File: config.mk
export PLATFORM = ihp-sg13g2
export DESIGN_NAME = uart_tx_unit
export DESIGN_NICKNAME = d
export VERILOG_FILES = /design/src/rtl/uart_pkg.sv /design/src/rtl/uart_bit_timer.sv /design/src/rtl/uart_tx_unit.sv
export SDC_FILE = /design/constraint.sdc
export NUM_CORES = 1
export LEC_CHECK = 0
export BUFFER_PORTS_ARGS = -buffer_cell sg13g2_buf_2
export CAP_MARGIN = 25
export CORE_MARGIN = 20
export CORE_UTILIZATION = 40
export CTS_BUF_LIST = sg13g2_buf_16
export DETAILED_ROUTE_END_ITERATION = 16
export SYNTH_ARGS = -nofsm -noshare
export SYNTH_HDL_FRONTEND = slang
export SYNTH_SLANG_ARGS = --single-unit
export TNS_END_PERCENT = 20
File: constraint.sdc
create_clock -name clk -period 1.9 [get_ports clk]
set_clock_uncertainty 0.2 [all_clocks]
set_input_delay 0.095 -clock clk [delete_from_list [all_inputs] [get_ports clk]]
set_output_delay 0.095 -clock clk [all_outputs]
set_load 0.005 [all_outputs]
File: src/rtl/uart_pkg.sv
//==============================================================================
// uart_pkg -- shared state encoding and sizing for the UART transmitter slice.
// Rev 1.0
//==============================================================================
`default_nettype none

package uart_pkg;

  localparam int DATA_BITS        = 8;
  localparam int CLKS_PER_BIT_DEF = 16;

  typedef enum logic [2:0] {
    IDLE   = 3'd0,
    START  = 3'd1,
    DATA   = 3'd2,
`ifdef UART_TX_PARITY_EN
    PARITY = 3'd3,
`endif
    STOP   = 3'd4
  } state_t;

endpackage

`default_nettype wire

File: src/rtl/uart_bit_timer.sv
//==============================================================================
// uart_bit_timer -- bit-cell counter; cell_done pulses on the last cycle of a cell.
// Rev 1.0
//==============================================================================
`default_nettype none

module uart_bit_timer
  import uart_pkg::*;
#(
  parameter int CLKS_PER_BIT = CLKS_PER_BIT_DEF
) (
  input  logic clk,
  input  logic reset,
  input  logic clear,
  output logic cell_done
);

  localparam int            CW   = $clog2(CLKS_PER_BIT);
  localparam logic [CW-1:0] LAST = CW'(CLKS_PER_BIT - 1);

  logic [CW-1:0] cnt_q;
  logic [CW-1:0] cnt_d;

  assign cell_done = (cnt_q == LAST);

  always_comb begin
    cnt_d = clear ? '0 : cnt_q + CW'(1);
  end

  always_ff @(posedge clk or negedge reset) begin
    if (!reset) begin
      cnt_q <= '0;
    end else begin
      cnt_q <= cnt_d;
    end
  end

endmodule

`default_nettype wire

File: src/rtl/uart_tx_unit.sv
//==============================================================================
// uart_tx_unit -- 8N1 UART transmitter popping bytes from a one-word buffer;
// defining UART_TX_PARITY_EN inserts an even-parity bit after the data bits.  Rev 1.0
//==============================================================================
`default_nettype none

module uart_tx_unit
  import uart_pkg::*;
#(
  parameter int CLKS_PER_BIT = CLKS_PER_BIT_DEF
) (
  input  logic                 clk,
  input  logic                 reset,
  input  logic                 empty,
  input  logic [DATA_BITS-1:0] r_data,
  output logic                 re,
  output logic                 tx,
  output logic                 busy
);

  localparam int               IDX_W    = $clog2(DATA_BITS);
  localparam logic [IDX_W-1:0] LAST_IDX = IDX_W'(DATA_BITS - 1);

  state_t               state_q;
  logic [DATA_BITS-1:0] shift_q;
  logic [IDX_W-1:0]     idx_q;
  logic                 tx_q;
  logic                 busy_q;
  logic                 cell_done;
  logic                 timer_clear;
`ifdef UART_TX_PARITY_EN
  logic                 parity_q;
`endif

  // Gating with reset keeps the buffer untouched while reset is held.
  assign re   = reset & (state_q == IDLE) & ~empty;
  assign tx   = tx_q;
  assign busy = busy_q;

  // Counter sits at zero in IDLE, so every cell starts from a clean count.
  assign timer_clear = (state_q == IDLE) | cell_done;

  uart_bit_timer #(
    .CLKS_PER_BIT (CLKS_PER_BIT)
  ) u_bit_timer (
    .clk       (clk),
    .reset     (reset),
    .clear     (timer_clear),
    .cell_done (cell_done)
  );

  always_ff @(posedge clk or negedge reset) begin
    if (!reset) begin
      state_q  <= IDLE;
      shift_q  <= '0;
      idx_q    <= '0;
      tx_q     <= 1'b1;
      busy_q   <= 1'b0;
`ifdef UART_TX_PARITY_EN
      parity_q <= 1'b0;
`endif
    end else begin
      unique case (state_q)
        IDLE: begin
          if (re) begin
            shift_q  <= r_data;
            idx_q    <= '0;
            state_q  <= START;
            tx_q     <= 1'b0;
            busy_q   <= 1'b1;
`ifdef UART_TX_PARITY_EN
            parity_q <= ^r_data;
`endif
          end
        end
        START: begin
          if (cell_done) begin
            state_q <= DATA;
            tx_q    <= shift_q[0];
          end
        end
        DATA: begin
          if (cell_done) begin
            if (idx_q == LAST_IDX) begin
`ifdef UART_TX_PARITY_EN
              state_q <= PARITY;
              tx_q    <= parity_q;
`else
              state_q <= STOP;
              tx_q    <= 1'b1;
`endif
            end else begin
              // Next bit is presented from bit 1 as the register shifts.
              idx_q   <= idx_q + IDX_W'(1);
              shift_q <= shift_q >> 1;
              tx_q    <= shift_q[1];
            end
          end
        end
`ifdef UART_TX_PARITY_EN
        PARITY: begin
          if (cell_done) begin
            state_q <= STOP;
            tx_q    <= 1'b1;
          end
        end
`endif
        STOP: begin
          if (cell_done) begin
            state_q <= IDLE;
            tx_q    <= 1'b1;
            busy_q  <= 1'b0;
          end
        end
        default: begin
          state_q <= IDLE;
          tx_q    <= 1'b1;
          busy_q  <= 1'b0;
        end
      endcase
    end
  end

endmodule

`default_nettype wire
**Word level (Yosys, flattened, before mapping)**

Index checks and enable logic that the tools add are counted.

- $add $sub $neg: 2
- Eq/ne operators: 11
- Mux-type cells: 24
- Bitwise operators: 5
- Reduce and logical (&&, ||, !) cells: 7

Operators by type and width:

| kind | count |
|---|---|
| $mux 3 | 8 |
| $mux 8 | 3 |
| $pmux 8 s2 | 1 |
| $ne 2x2->1 const B | 6 |
| $pmux 3 s4 | 1 |
| $reduce_and 4->1 | 2 |
| $mux 1 | 7 |
| $eq 3x3->1 const B | 2 |
| $pmux 3 s2 | 1 |
| $reduce_and 5->1 | 1 |
| $add 4x1->4 const B | 1 |
| $eq 4x4->1 const B | 1 |
| $mux 4 | 1 |
| $pmux 1 s4 | 1 |
| $add 3x1->3 const B | 1 |
| $eq 3x1->1 const B | 1 |
| $eq 3x2->1 const B | 1 |
| $logic_not 3->1 | 1 |
| $pmux 1 s3 | 1 |
| $reduce_and 3->1 | 1 |
| $and 1x1->1 | 2 |
| $not 1->1 | 2 |
| $reduce_bool 2->1 | 1 |
| $reduce_or 2->1 | 1 |
| $or 1x1->1 | 1 |

- Register bits after elaboration: 20
- Input port bits: 11
- Output and inout port bits: 3
- Word-level logic and storage cells: 55

**Logic depth before layout (Yosys ltp)**

Gate-level depths: netlist of the first run.

- Depth after elaboration: 5
- Depth in mapped cells: 5
- Mapped depth without buffers: 4

**Modules after synthesis**

A second synthesis of the first run with hierarchy kept.

- Cell total of the unflattened synthesis: 102
- Area, all modules: 1974.0 sq um

Modules (own cells, without submodules):

| module | times used | cells each | area each (sq um) | sequential area each (sq um) |
|---|---|---|---|---|
| uart_tx_unit | 1 | 87 | 1676.5 | 783.8 |
| uart_bit_timer | 1 | 15 | 297.6 | 196.0 |

**Worst setup path before layout of the first run**

No wires, ideal clock.

- Kind: reg2reg
- From: register u_bit_timer.cnt_q[0]
- To: register tx_q (netlist: tx)
- Library setup time: 122 ps
- Arrival time: 929 ps
- Required time: 1578 ps
- Setup slack: 649 ps
- Cell stages (with the launch flop): 5
- Buffers on the path: 0
- Period minus slack after synthesis: 1251 ps
- Cell sequence: dfrbpq_1 nand4_1 mux2_1 a221oi_1 mux2_1

- Longest elaborated chain between the ends: 3
- Elaborated cells between the ends (all ways): 5
- Those cells by class: eq/ne (4); reduce/logical (1)

Ends and longest elaborated chain:

| item | RTL line | RTL |
|---|---|---|
| start: declaration | uart_bit_timer.sv:21 | `logic [CW-1:0] cnt_q;` |
| start signal: assignment | uart_bit_timer.sv:34 | `cnt_q <= cnt_d;` |
| $eq 4x4->1 (*) | uart_bit_timer.sv:24 | `assign cell_done = (cnt_q == LAST);` |
| $ne 2x2->1 (no source line) | n/a |  |
| $reduce_and 4->1 (no source line) (*) | n/a |  |
| end signal: assignment | uart_tx_unit.sv:79 | `tx_q <= shift_q[0];` |
| end signal: assignment | uart_tx_unit.sv:96 | `tx_q <= shift_q[1];` |
| end: declaration | uart_tx_unit.sv:27 | `logic tx_q;` |

Mark *: on every way between the ends. The rest lies on a longest branch, timed or not.
A chain may end at the register's enable or synchronous reset.

**Worst setup path in the final report of the first run**

- From: input reset
- To: register shift_q[4]

- Longest elaborated chain between the ends: 4

Ends and longest elaborated chain:

| item | RTL line | RTL |
|---|---|---|
| start: declaration | uart_tx_unit.sv:13 | `input logic reset,` |
| $and 1x1->1 (2 in series) | uart_tx_unit.sv:36 | `assign re = reset & (state_q == IDLE) & ~empty;` |
| $ne 2x2->1 (no source line) | n/a |  |
| $reduce_and 4->1 (no source line) | n/a |  |
| end signal: assignment | uart_tx_unit.sv:66 | `shift_q <= r_data;` |
| end signal: assignment | uart_tx_unit.sv:95 | `shift_q <= shift_q >> 1;` |
| end: declaration | uart_tx_unit.sv:25 | `logic [DATA_BITS-1:0] shift_q;` |

Every way passes these cells.

==> results of run 1 <==
[power by group through the flow]
stage / logic, mW / clock network, mW / registers (mW)
finish: 0.269 / 0.515 / 0.904
global route: 0.306 / 0.535 / 0.921
CTS: 0.273 / 0.519 / 0.905
detailed placement: 0.267 / 0 / 0.910
global placement: 0.261 / 0 / 0.903
floorplan: 0.208 / 0 / 0.882
[logic make-up (layout without fill, tap and decap cells)]
family                    Yosys count  in the layout
AOI/OAI and AO/OA                  15             15
buffers and inverters              10             33
DFF                                20             20
muxes                              18             18
and+or+nand+nor                    37             37
xor gates and xnor gates            3              3
[cell usage after synthesis]
cell type	number	area (um2)
and2_1	4	36.3
nor3_1	2	18.1
xor2_1	2	29.0
a21oi_2	1	14.5
nand2_1	6	43.5
nand3b_1	3	38.1
and4_1	1	14.5
nand2b_1	3	27.2
nor2_1	10	72.6
a21oi_1	5	45.4
mux2_1	17	308
nor2b_1	2	18.1
inv_1	6	32.7
mux2_2	1	20.0
nand3_1	3	27.2
nor4_1	1	10.9
a221oi_1	1	14.5
o21ai_1	7	63.5
buf_2	3	27.2
or4_1	1	14.5
xnor2_1	1	14.5
nand4_1	1	10.9
a22oi_1	1	10.8
buf_1	1	7.26
dfrbpq_1	20	980
[critical path: cells and delay by family]
kind / cells / cell delay [ns]
mux: 1 / 0.18
simple gates: 2 / 0.35
buf+inv: 3 / 0.64
compound gates: 1 / 0.16
[registers in the layout, indices dropped and copies added (netlist names)]
name,cells
busy,1
idx_q,3
shift_q,8
state_q,3
tx,1
u_bit_timer.cnt_q,4
[cell usage in the layout (no fill, tap or decap), types with 2 or more instances in the layout]
master / synthesis / routed
xor2_1: 2 / 2
a21oi_1: 5 / 5
nand3_1: 3 / 3
nand3b_1: 3 / 3
o21ai_1: 7 / 7
nand2_1: 6 / 6
dlygate4sd3_1: 0 / 2
nand2b_1: 3 / 3
nor2_1: 10 / 10
nor3_1: 2 / 2
inv_1: 6 / 6
buf_16: 0 / 5
and2_1: 4 / 4
nor2b_1: 2 / 2
buf_2: 3 / 14
buf_1: 1 / 6
mux2_1: 17 / 17
dfrbpq_1: 20 / 20
[final timing paths]
check	slack, ns	startpoint	end
min in group asynchronous	0.36	reset	u_bit_timer.cnt_q[2]
max in group asynchronous	0.84	reset	shift_q[5]
worst max-delay path	0.29	reset	shift_q[4]
worst min register to register	0.10	shift_q[7]	shift_q[7]
worst max register to register	0.44	u_bit_timer.cnt_q[0]	tx
worst min-delay path	0.04	r_data[4]	shift_q[4]
[cell type report]
cell class              count  area, um2  area share [%]
inverters                   6       32.7            1.42
clock buffers               5        227            9.88
flip-flops and latches     20        980            42.7
repair buffers             22        203            8.85
multi-input cells          73        853            37.2
[through the flow]
stage | instance area, um2 | worst slack (ns)
after floorplan | 1900 | 0.649
after global placement | 2040 | 0.525
after detailed placement | 2040 | 0.477
after CTS | 2300 | 0.288
after global routing | 2300 | 0.211
final | 2300 | 0.294
[metal layers]
| layer | part of all wire [%] | vias up |
|---|---|---|
| Metal5 | 0 | - |
| Metal3 | 41 | 8 |
| Metal4 | 0.73 | 0 |
| Metal1 | - | 422 |
| Metal2 | 58 | 346 |
==> metrics.md, run 1 <==
| Metric | Value |
|---|---|
| Starting Density | `about 43%` |
| Slew Limit Headroom | `about 86%` |
| Post-synth cell types | `25` |
| Dpl hpwl | `between 2000 and 2500 um` |
| CTS tree | `built` |
| Tapcells | `0` |
| Inst Count DP | `approximately 120` |
| Fin nets | `~140` |
| Initial antenna violation count | `0` |
| Cts repair resizes | `0` |
| Reg2reg path depth | `4` |
| Fin Setup TNS | `0 ns` |
| Post-synthesis sequential area ratio | `roughly half` |
| Worst stage delay on the critical path | `between 0.3 and 0.4 ns` |
| Syn Area/Cell | `between 15 and 20 um2` |
| Synthesized instance count | `~100` |
| Postcts setup bufs | `0` |
| Fin. max-slew vios | `0` |
| First-pass GRT wire length | `between 5000 and 6000 um` |
| Worst setup EP type | `register` |
| Total global-route track usage | `between 3 and 4%` |
| P&R area growth vs syn | `20.8%` |
| Crit Path Max Fanout | `8` |
| MaxCap Viol Count | `0` |
| Switch share | `about a fifth` |
| Clock sinks | `20` |
| Gr busiest metal | `Metal2` |
| NetSw | `between 0.3 and 0.4 mW` |
| I/O pin count | `14` |
| Sequence of cells on the critical path | `dlygate4sd3_1, buf_2, nor2b_1, nand2b_1, a21oi_2, buf_1, mux2_1` |
| WHS | `roughly 0.043 ns` |
| VDD IR max | `between 3000 and 4000 uV` |
| Core ar. | `4410 um2` |
| Remaining Overflow, GRT | `0` |
| Metal4 GRT Util | `0%` |
| CTS Hold Bufs | `2` |
| Compound-Gate Fraction of Synth Area | `slightly below 8%` |
| RePlAce Congestion | `between 0.4 and 0.5` |
| Worst-path cell with the longest stage delay | `dlygate4sd3_1` |
| Buffers on Ports | `13` |
| Routed vias | `just under 800` |
| Largest net degree at the start of global routing | `9` |
| Crit path time final | `1.61 ns` |
| First-pass DRT Iterations | `4` |
| Cts bufs inserted | `5` |
| Root Driver | `buf_16` |
| Die X | `approximately 110 um` |
| Worst Max-Slew Pin Slew | `0.359 ns` |
| Metal3 Use GR | `5.80%` |
| Syn. warnings | `1` |
| Flop pwr share | `53.6%` |
| Routed wire length | `3030 um` |
| Max-fanout violation count | `0` |
| RSZ-0062 raised after global routing | `no` |
| Worst skew pair latency | `roughly 0.13 ns` |
| Synthesized cell area | `1900 um2` |
| DRC viols | `0` |
| Hold Crit Depth | `3` |
| First-iteration detailed-routing DRC count | `51` |
| CTS max path bufs | `2` |
| Combinational power share | `between 15 and 20%` |
| Metal4 WL | `between 20 and 25 um` |
| Fraction of synthesized area in multiplexers | `17.3%` |
| # diodes | `0` |
| Routed Antenna Nets | `0` |
| Vias in the first global route | `approximately 860` |
| Worst EP arrival | `roughly 1.4 ns` |
| Final Core Density | `a little over half` |
| Metal3 wire length | `~1200 um` |
| Clock slew at reported path FFs | `~0.020 ns` |
| Post-Layout Cell Count | `around 130` |
| Die footprint | `between 10000 and 15000 um2` |
| Total power | `approximately 1.7 mW` |
| GRT Metal2 Usage | `10.5%` |
| Worst Path Class, Setup | `in2reg` |
| Die Span Y | `around 110 um` |
| Setup Viol. Count Final | `0` |
| Pwr Density | `735 nW/um2` |
| XOR/XNOR Fraction of Synth Area | `~2.3%` |
| Final hold viol count | `0` |
| Wire length on Metal2 | `approximately 1800 um` |
| Share of cells above drive strength 1 | `~17%` |
| Yosys reg bits | `20` |
| # fillers | `between 200 and 250` |
| Clk pwr share | `between 30% and 40%` |
| P_int | `roughly 1.4 mW` |
| Crit start category | `input port` |
| Vias per std cell | `~6.2` |
| HP Class | `in2reg` |
| Status | `finished clean` |
| Routed WL per cell | `24.0 um` |
| F_max | `623 MHz` |
| Final period util | `84.5%` |
| LEAKAGE | `between 150 and 200 nW` |
| Simple-gate share of the synthesized area | `17.5%` |
| Htree depth | `2` |
| Largest family of logic cells by synthesized area | `simple AND/OR/NAND/NOR gates` |
| Row count | `17` |
| Post-synthesis net count | `roughly 110` |
| Req. time, crit path | `approximately 1.7 ns` |
Note: power is estimated with default switching activity, not from simulation.
==> run 2: changes to the inputs <==
- clock period: 1.9 -> 1.5 ns (I/O delays scaled with it)
==> run 2 against run 1 <==
Effect of this change: critical path depth unchanged; via count increased by 0.39%; non-clock buffer count increased by 3; design area increased by 0.95%; worst setup slack got worse by 0.19 ns; hold slack got worse by 0.022 ns; core utilization increased by 0.49 points; routed wire length decreased by 3.0%; die area unchanged; critical path type unchanged; largest power group unchanged.
==> metrics.md, run 2 (synthesis results as in run 1) <==
| Metric | Value |
|---|---|
| Slew Limit Headroom | `90.9%` |
| Die footprint | `~12000 um2` |
| First-pass DRT Iterations | `4` |
| Reg2reg path depth | `5` |
| Vias per std cell | `roughly 6.0` |
| Placed Area | `roughly 2100 um2` |
| Total global-route track usage | `3.71%` |
| Final Core Density | `52.5%` |
| CTS tree | `built` |
| Htree depth | `2` |
| Routed WL per cell | `about 23 um` |
| Die Span Y | `between 100 and 150 um` |
| Cts repair resizes | `0` |
| F_max | `between 700 and 800 MHz` |
| Remaining Overflow, GRT | `0` |
| Worst setup EP type | `register` |
| HP Class | `in2reg` |
| Req. time, crit path | `1.31 ns` |
| Top sig layer | `Metal4` |
| Vias in the first global route | `a little under 800` |
| Setup Viol. Count Final | `0` |
| Max FFs per register | `8` |
| DRC viols | `0` |
| Largest net degree at the start of global routing | `9` |
| I/O pin count | `14` |
| Commonest non-fill, non-tap cell in the layout | `dfrbpq_1` |
| R2R Setup Slk | `0.15 ns` |
| Worst skew pair latency | `~0.13 ns` |
| First-pass GRT wire length | `4830 um` |
| Max-fanout violation count | `0` |
| # diodes | `0` |
| First-iteration detailed-routing DRC count | `40` |
| Buffers on Ports | `13` |
| CTS max path bufs | `2` |
| Tapcells | `0` |
| Fin. max-slew vios | `0` |
| VDD IR max | `2810 uV` |
| Die X | `roughly 110 um` |
| Crit Path Max Fanout | `8` |
| Final period util | `between 90% and 100%` |
| Row count | `17` |
| Dpl hpwl | `between 2000 and 2500 um` |
| Core ar. | `4410 um2` |
| # fillers | `~240` |
| Worst EP arrival | `between 1 and 1.5 ns` |
| Share of cells above drive strength 1 | `approximately 16%` |
| CTS Hold Bufs | `2` |
| Total power | `between 2 and 2.5 mW` |
| Wire length on Metal2 | `~1700 um` |
| Root Driver | `buf_16` |
| Pwr Density | `slightly above 900 nW/um2` |
| Final hold viol count | `0` |
| Initial antenna violation count | `0` |
| Routed vias | `just under 800` |
| Worst hold start | `r_data[2]` |
| Inst Count DP | `122` |
| Status | `finished clean` |
| Fin Setup TNS | `0 ns` |
| Routed wire length | `2940 um` |
| P&R area growth vs syn | `22.0%` |
| Metal4 WL | `around 14 um` |
| Worst Path Class, Setup | `in2reg` |
| Cts bufs inserted | `5` |
| CP startpoint | `reset` |
| RePlAce Congestion | `approximately 0.5` |
| Routed Antenna Nets | `0` |
| MaxCap Viol Count | `0` |
| Metal3 wire length | `about 1300 um` |
| Worst Max-Slew Pin Slew | `approximately 0.23 ns` |
| Crit start category | `input port` |
| Crit path time final | `roughly 1.4 ns` |
| Post-Layout Cell Count | `between 100 and 150` |
| Post-route cell area | `roughly 2300 um2` |
| R2r endpoint | `shift_q[4]` |
| Min-Delay Endpoint | `shift_q[2]` |
| Clock sinks | `20` |
| Starting Density | `a little over two fifths` |
| Hold Crit Depth | `3` |
| Clock slew at reported path FFs | `around 0.02 ns` |
| LEAKAGE | `~150 nW` |
| RSZ-0062 raised after global routing | `no` |
| Largest registers | `shift_q x8, u_bit_timer.cnt_q x4` |
| Worst r2r src | `u_bit_timer.cnt_q[0]` |
| Postcts setup bufs | `0` |
| Largest register by flop count | `shift_q` |
| Fin nets | `about 140` |
| Most frequent cells in the layout | `dfrbpq_1, mux2_1, buf_2` |
-- run 2: cell types whose count changed in the layout (fill, tap and decap cells not counted) --
| cell | previous run | this run |
|---|---|---|
| buf_1 | 6 | 9 |
-- run 2: worst max-delay path by stage --
| stage | to | slack, ns | cells after the start |
|---|---|---|---|
| global placement | shift_q[0] | 0.23 | 5 |
| CTS | shift_q[4] | 0.11 | 7 |
| global route | shift_q[5] | 0.06 | 7 |
| floorplan | tx | 0.25 | 4 |
| detailed placement | shift_q[4] | 0.16 | 5 |
| finish | shift_q[4] | 0.11 | 7 |
-- run 2: layout make-up --
cell class              count  area (um2)  share of cell area [%]
clock buffers               5         227                    9.79
repair buffers             25         225                    9.71
multi-input cells          73         853                    36.8
flip-flops and latches     20         980                    42.3
inverters                   6        32.7                    1.41
-- run 2: report_power, final --
group	internal (mW)	switching (mW)
logic	0.198	0.139
clock network	0.484	0.165
registers	1.04	0.111
-- run 2: metal layers --
layer / vias up / track usage, %
Metal1: 429 / -
Metal4: 0 / 0
Metal2: 342 / 10.0
Metal3: 8 / 5.41
Metal5: - / 0
-- run 2: worst max-delay path, stage by stage --
cell and delay [ns]:
dlygate4sd3_1 0.34, buf_2 0.13, nor2b_1 0.15, nand2b_1 0.09, a21oi_2 0.08, buf_2 0.16
mux2_1 0.18
-- run 2: per-stage QoR --
| stage | setup slack, ns | hold slack [ns] |
|---|---|---|
| global route | 0.0620 | 0.0263 |
| finish | 0.109 | 0.0213 |
| CTS | 0.106 | 0.0158 |
| floorplan | 0.249 | -0.0294 |
| detailed placement | 0.164 | 0.0566 |
| global placement | 0.228 | 0.0560 |
==> run 3: changes to the inputs <==
- PLACE_DENSITY_LB_ADDON: unset -> 0.08
- SYNTH_HIERARCHICAL: unset -> 1
==> run 3 against run 2 <==
Effect of this change: global-route usage fell by 0.20 points; worst setup slack gained 0.019 ns; die area up 2.5%; critical path type unchanged; largest cell class unchanged; largest power group unchanged; highest routed layer unchanged.
==> metrics.md, run 3 <==
| Metric | Value |
|---|---|
| Status | `finished clean` |
| Row count | `17` |
| R2r endpoint | `idx_q[1]` |
| Most frequent cells in the layout | `dfrbpq_1, mux2_1, buf_2` |
| Final period util | `between 90 and 100%` |
| Post-synth top flop | `dfrbpq_1` |
| LEAKAGE | `150 nW` |
| Syn. warnings | `4` |
| Largest registers | `shift_q x8, u_bit_timer/cnt_q x4` |
| Remaining Overflow, GRT | `0` |
| Routed Antenna Nets | `0` |
| Worst r2r src | `u_bit_timer/cnt_q[0]` |
| Root Driver | `buf_16` |
| Post-synthesis net count | `113` |
| Die X | `~110 um` |
| Commonest non-fill, non-tap cell in the layout | `dfrbpq_1` |
| Vias per std cell | `roughly 6.0` |
| Total global-route track usage | `under 10%` |
| Fin. max-slew vios | `0` |
| VDD IR max | `about 3400 uV` |
| Die footprint | `approximately 12000 um2` |
| CTS max path bufs | `2` |
| First-pass GRT wire length | `approximately 4600 um` |
| Routed wire length | `approximately 2900 um` |
| Crit Path Max Fanout | `7` |
| Routed WL per cell | `approximately 23 um` |
| Syn Area/Cell | `just under 20 um2` |
| Crit path time final | `roughly 1.4 ns` |
| Buffers on Ports | `13` |
| P&R area growth vs syn | `17.7%` |
| Hold Crit Depth | `3` |
| Reg2reg path depth | `6` |
| Post-synthesis sequential area ratio | `between 40% and 50%` |
| Final hold viol count | `0` |
| # diodes | `0` |
| HP Class | `in2reg` |
| Initial antenna violation count | `0` |
| RSZ-0062 raised after global routing | `no` |
| Worst Max-Slew Pin Slew | `about 0.23 ns` |
| Max-fanout violation count | `0` |
| Setup Viol. Count Final | `0` |
| Synthesized instance count | `roughly 100` |
| F_max | `729 MHz` |
| Share of cells above drive strength 1 | `between 20% and 30%` |
| Share of the synthesized area in the top cell type | `49.6%` |
| Crit start category | `input port` |
| CTS tree | `built` |
| Slew Limit Headroom | `between 90% and 100%` |
| Worst Path Class, Setup | `in2reg` |
| Req. time, crit path | `roughly 1.3 ns` |
| Worst hold start | `r_data[5]` |
| Worst skew pair latency | `about 0.13 ns` |
| Yosys top cell by area | `dfrbpq_1` |
| Fin nets | `139` |
| Yosys reg bits | `20` |
| Top-count cell post-synth | `dfrbpq_1` |
| Post-route cell area | `approximately 2300 um2` |
| R2R Setup Slk | `~0.15 ns` |
| Worst setup EP type | `register` |
| Min-Delay Endpoint | `shift_q[5]` |
| Vias in the first global route | `between 800 and 900` |
| Top cells by count, synth | `dfrbpq_1, mux2_1, nor2_1` |
| Clock sinks | `20` |
| Largest net degree at the start of global routing | `9` |
| Tapcells | `0` |
| Htree depth | `2` |
| Placed Area | `2030 um2` |
| Pwr Density | `about 860 nW/um2` |
| WHS | `roughly 0.024 ns` |
| Largest register by flop count | `shift_q` |
| Core ar. | `4500 um2` |
| First-pass DRT Iterations | `4` |
| DRC viols | `0` |
| MaxCap Viol Count | `0` |
| Top cells by area, synth | `dfrbpq_1, mux2_1, nor2_1` |
| Starting Density | `a little over two fifths` |
| Clock slew at reported path FFs | `0.02 ns` |
| Die Span Y | `around 110 um` |
| Cts bufs inserted | `5` |
| RePlAce Congestion | `between 0.4 and 0.5` |
| Worst EP arrival | `1.18 ns` |
| # fillers | `about 260` |
| Synthesized cell area | `1970 um2` |
| First-iteration detailed-routing DRC count | `25` |
| I/O pin count | `14` |
| Fin Setup TNS | `0 ns` |
| Routed vias | `~760` |
| Max FFs per register | `8` |
| Dpl hpwl | `~2100 um` |
| Post-synth cell types | `28` |
## run 3: power breakdown
| group | internal [mW] | switching (mW) |
|---|---|---|
| Sequential | 0.991 | 0.0780 |
| Clock | 0.484 | 0.165 |
| Combinational | 0.174 | 0.114 |
## run 3: through the flow
stage	cells	utilization [%]	setup WS (ns)	total power, mW
finish	126	51.6	0.127	2.01
global route	126	51.6	0.0331	2.09
CTS	126	51.5	0.0892	2.02
detailed placement	117	45.1	0.00322	1.36
global placement	117	45.1	-0.00396	1.35
floorplan	102	-	0.219	1.30
## run 3: worst max-delay path, cell delays in order
cell and delay (ns):
dlygate4sd3_1 0.34, buf_2 0.13, nand2b_2 0.10, nor4_2 0.13, nand2b_1 0.13, buf_8 0.11
mux2_1 0.16
## run 3: area by class of cell
type / count / area, um2 / share of cell area, %
Clock buffer: 5 / 227 / 9.76
Sequential cell: 20 / 980 / 42.2
Inverter: 7 / 39.9 / 1.72
Timing Repair Buffer: 25 / 256 / 11.0
Multi-Input combinational cell: 69 / 822 / 35.4
## run 3: cell families after synthesis
group           count (synthesis)  share of synthesized area, %
xor+xnor                        3                          2.21
flops                          20                          49.6
compound gates                 11                          5.70
mux                            17                          15.6
buf+inv                        13                          8.92
simple gates                   38                          17.9
## run 3: how the worst max path moves through the flow
stage,endpoint,start,cells past startpoint
after floorplan,shift_q[0],u_bit_timer/cnt_q[0],7
after global placement,shift_q[2],u_bit_timer/cnt_q[0],5
after detailed placement,shift_q[2],u_bit_timer/cnt_q[0],5
after CTS,idx_q[1],u_bit_timer/cnt_q[1],6
after global routing,state_q[2],u_bit_timer/cnt_q[1],7
final,shift_q[2],reset,7
## run 3: metal layers
layer,vias up,routed length (um),GRT usage (%)
Metal1,418,-,-
Metal5,-,0,0
Metal3,6,1280,5.65
Metal2,335,1540,8.76
Metal4,0,41,0
## run 3: timing repair
action	4_1_cts	5_1_grt
resized for setup	0	1
setup buffers	2	0
endpoints found under the setup margin	1	5
endpoints found under the hold margin	5	0
hold buffers	2	0
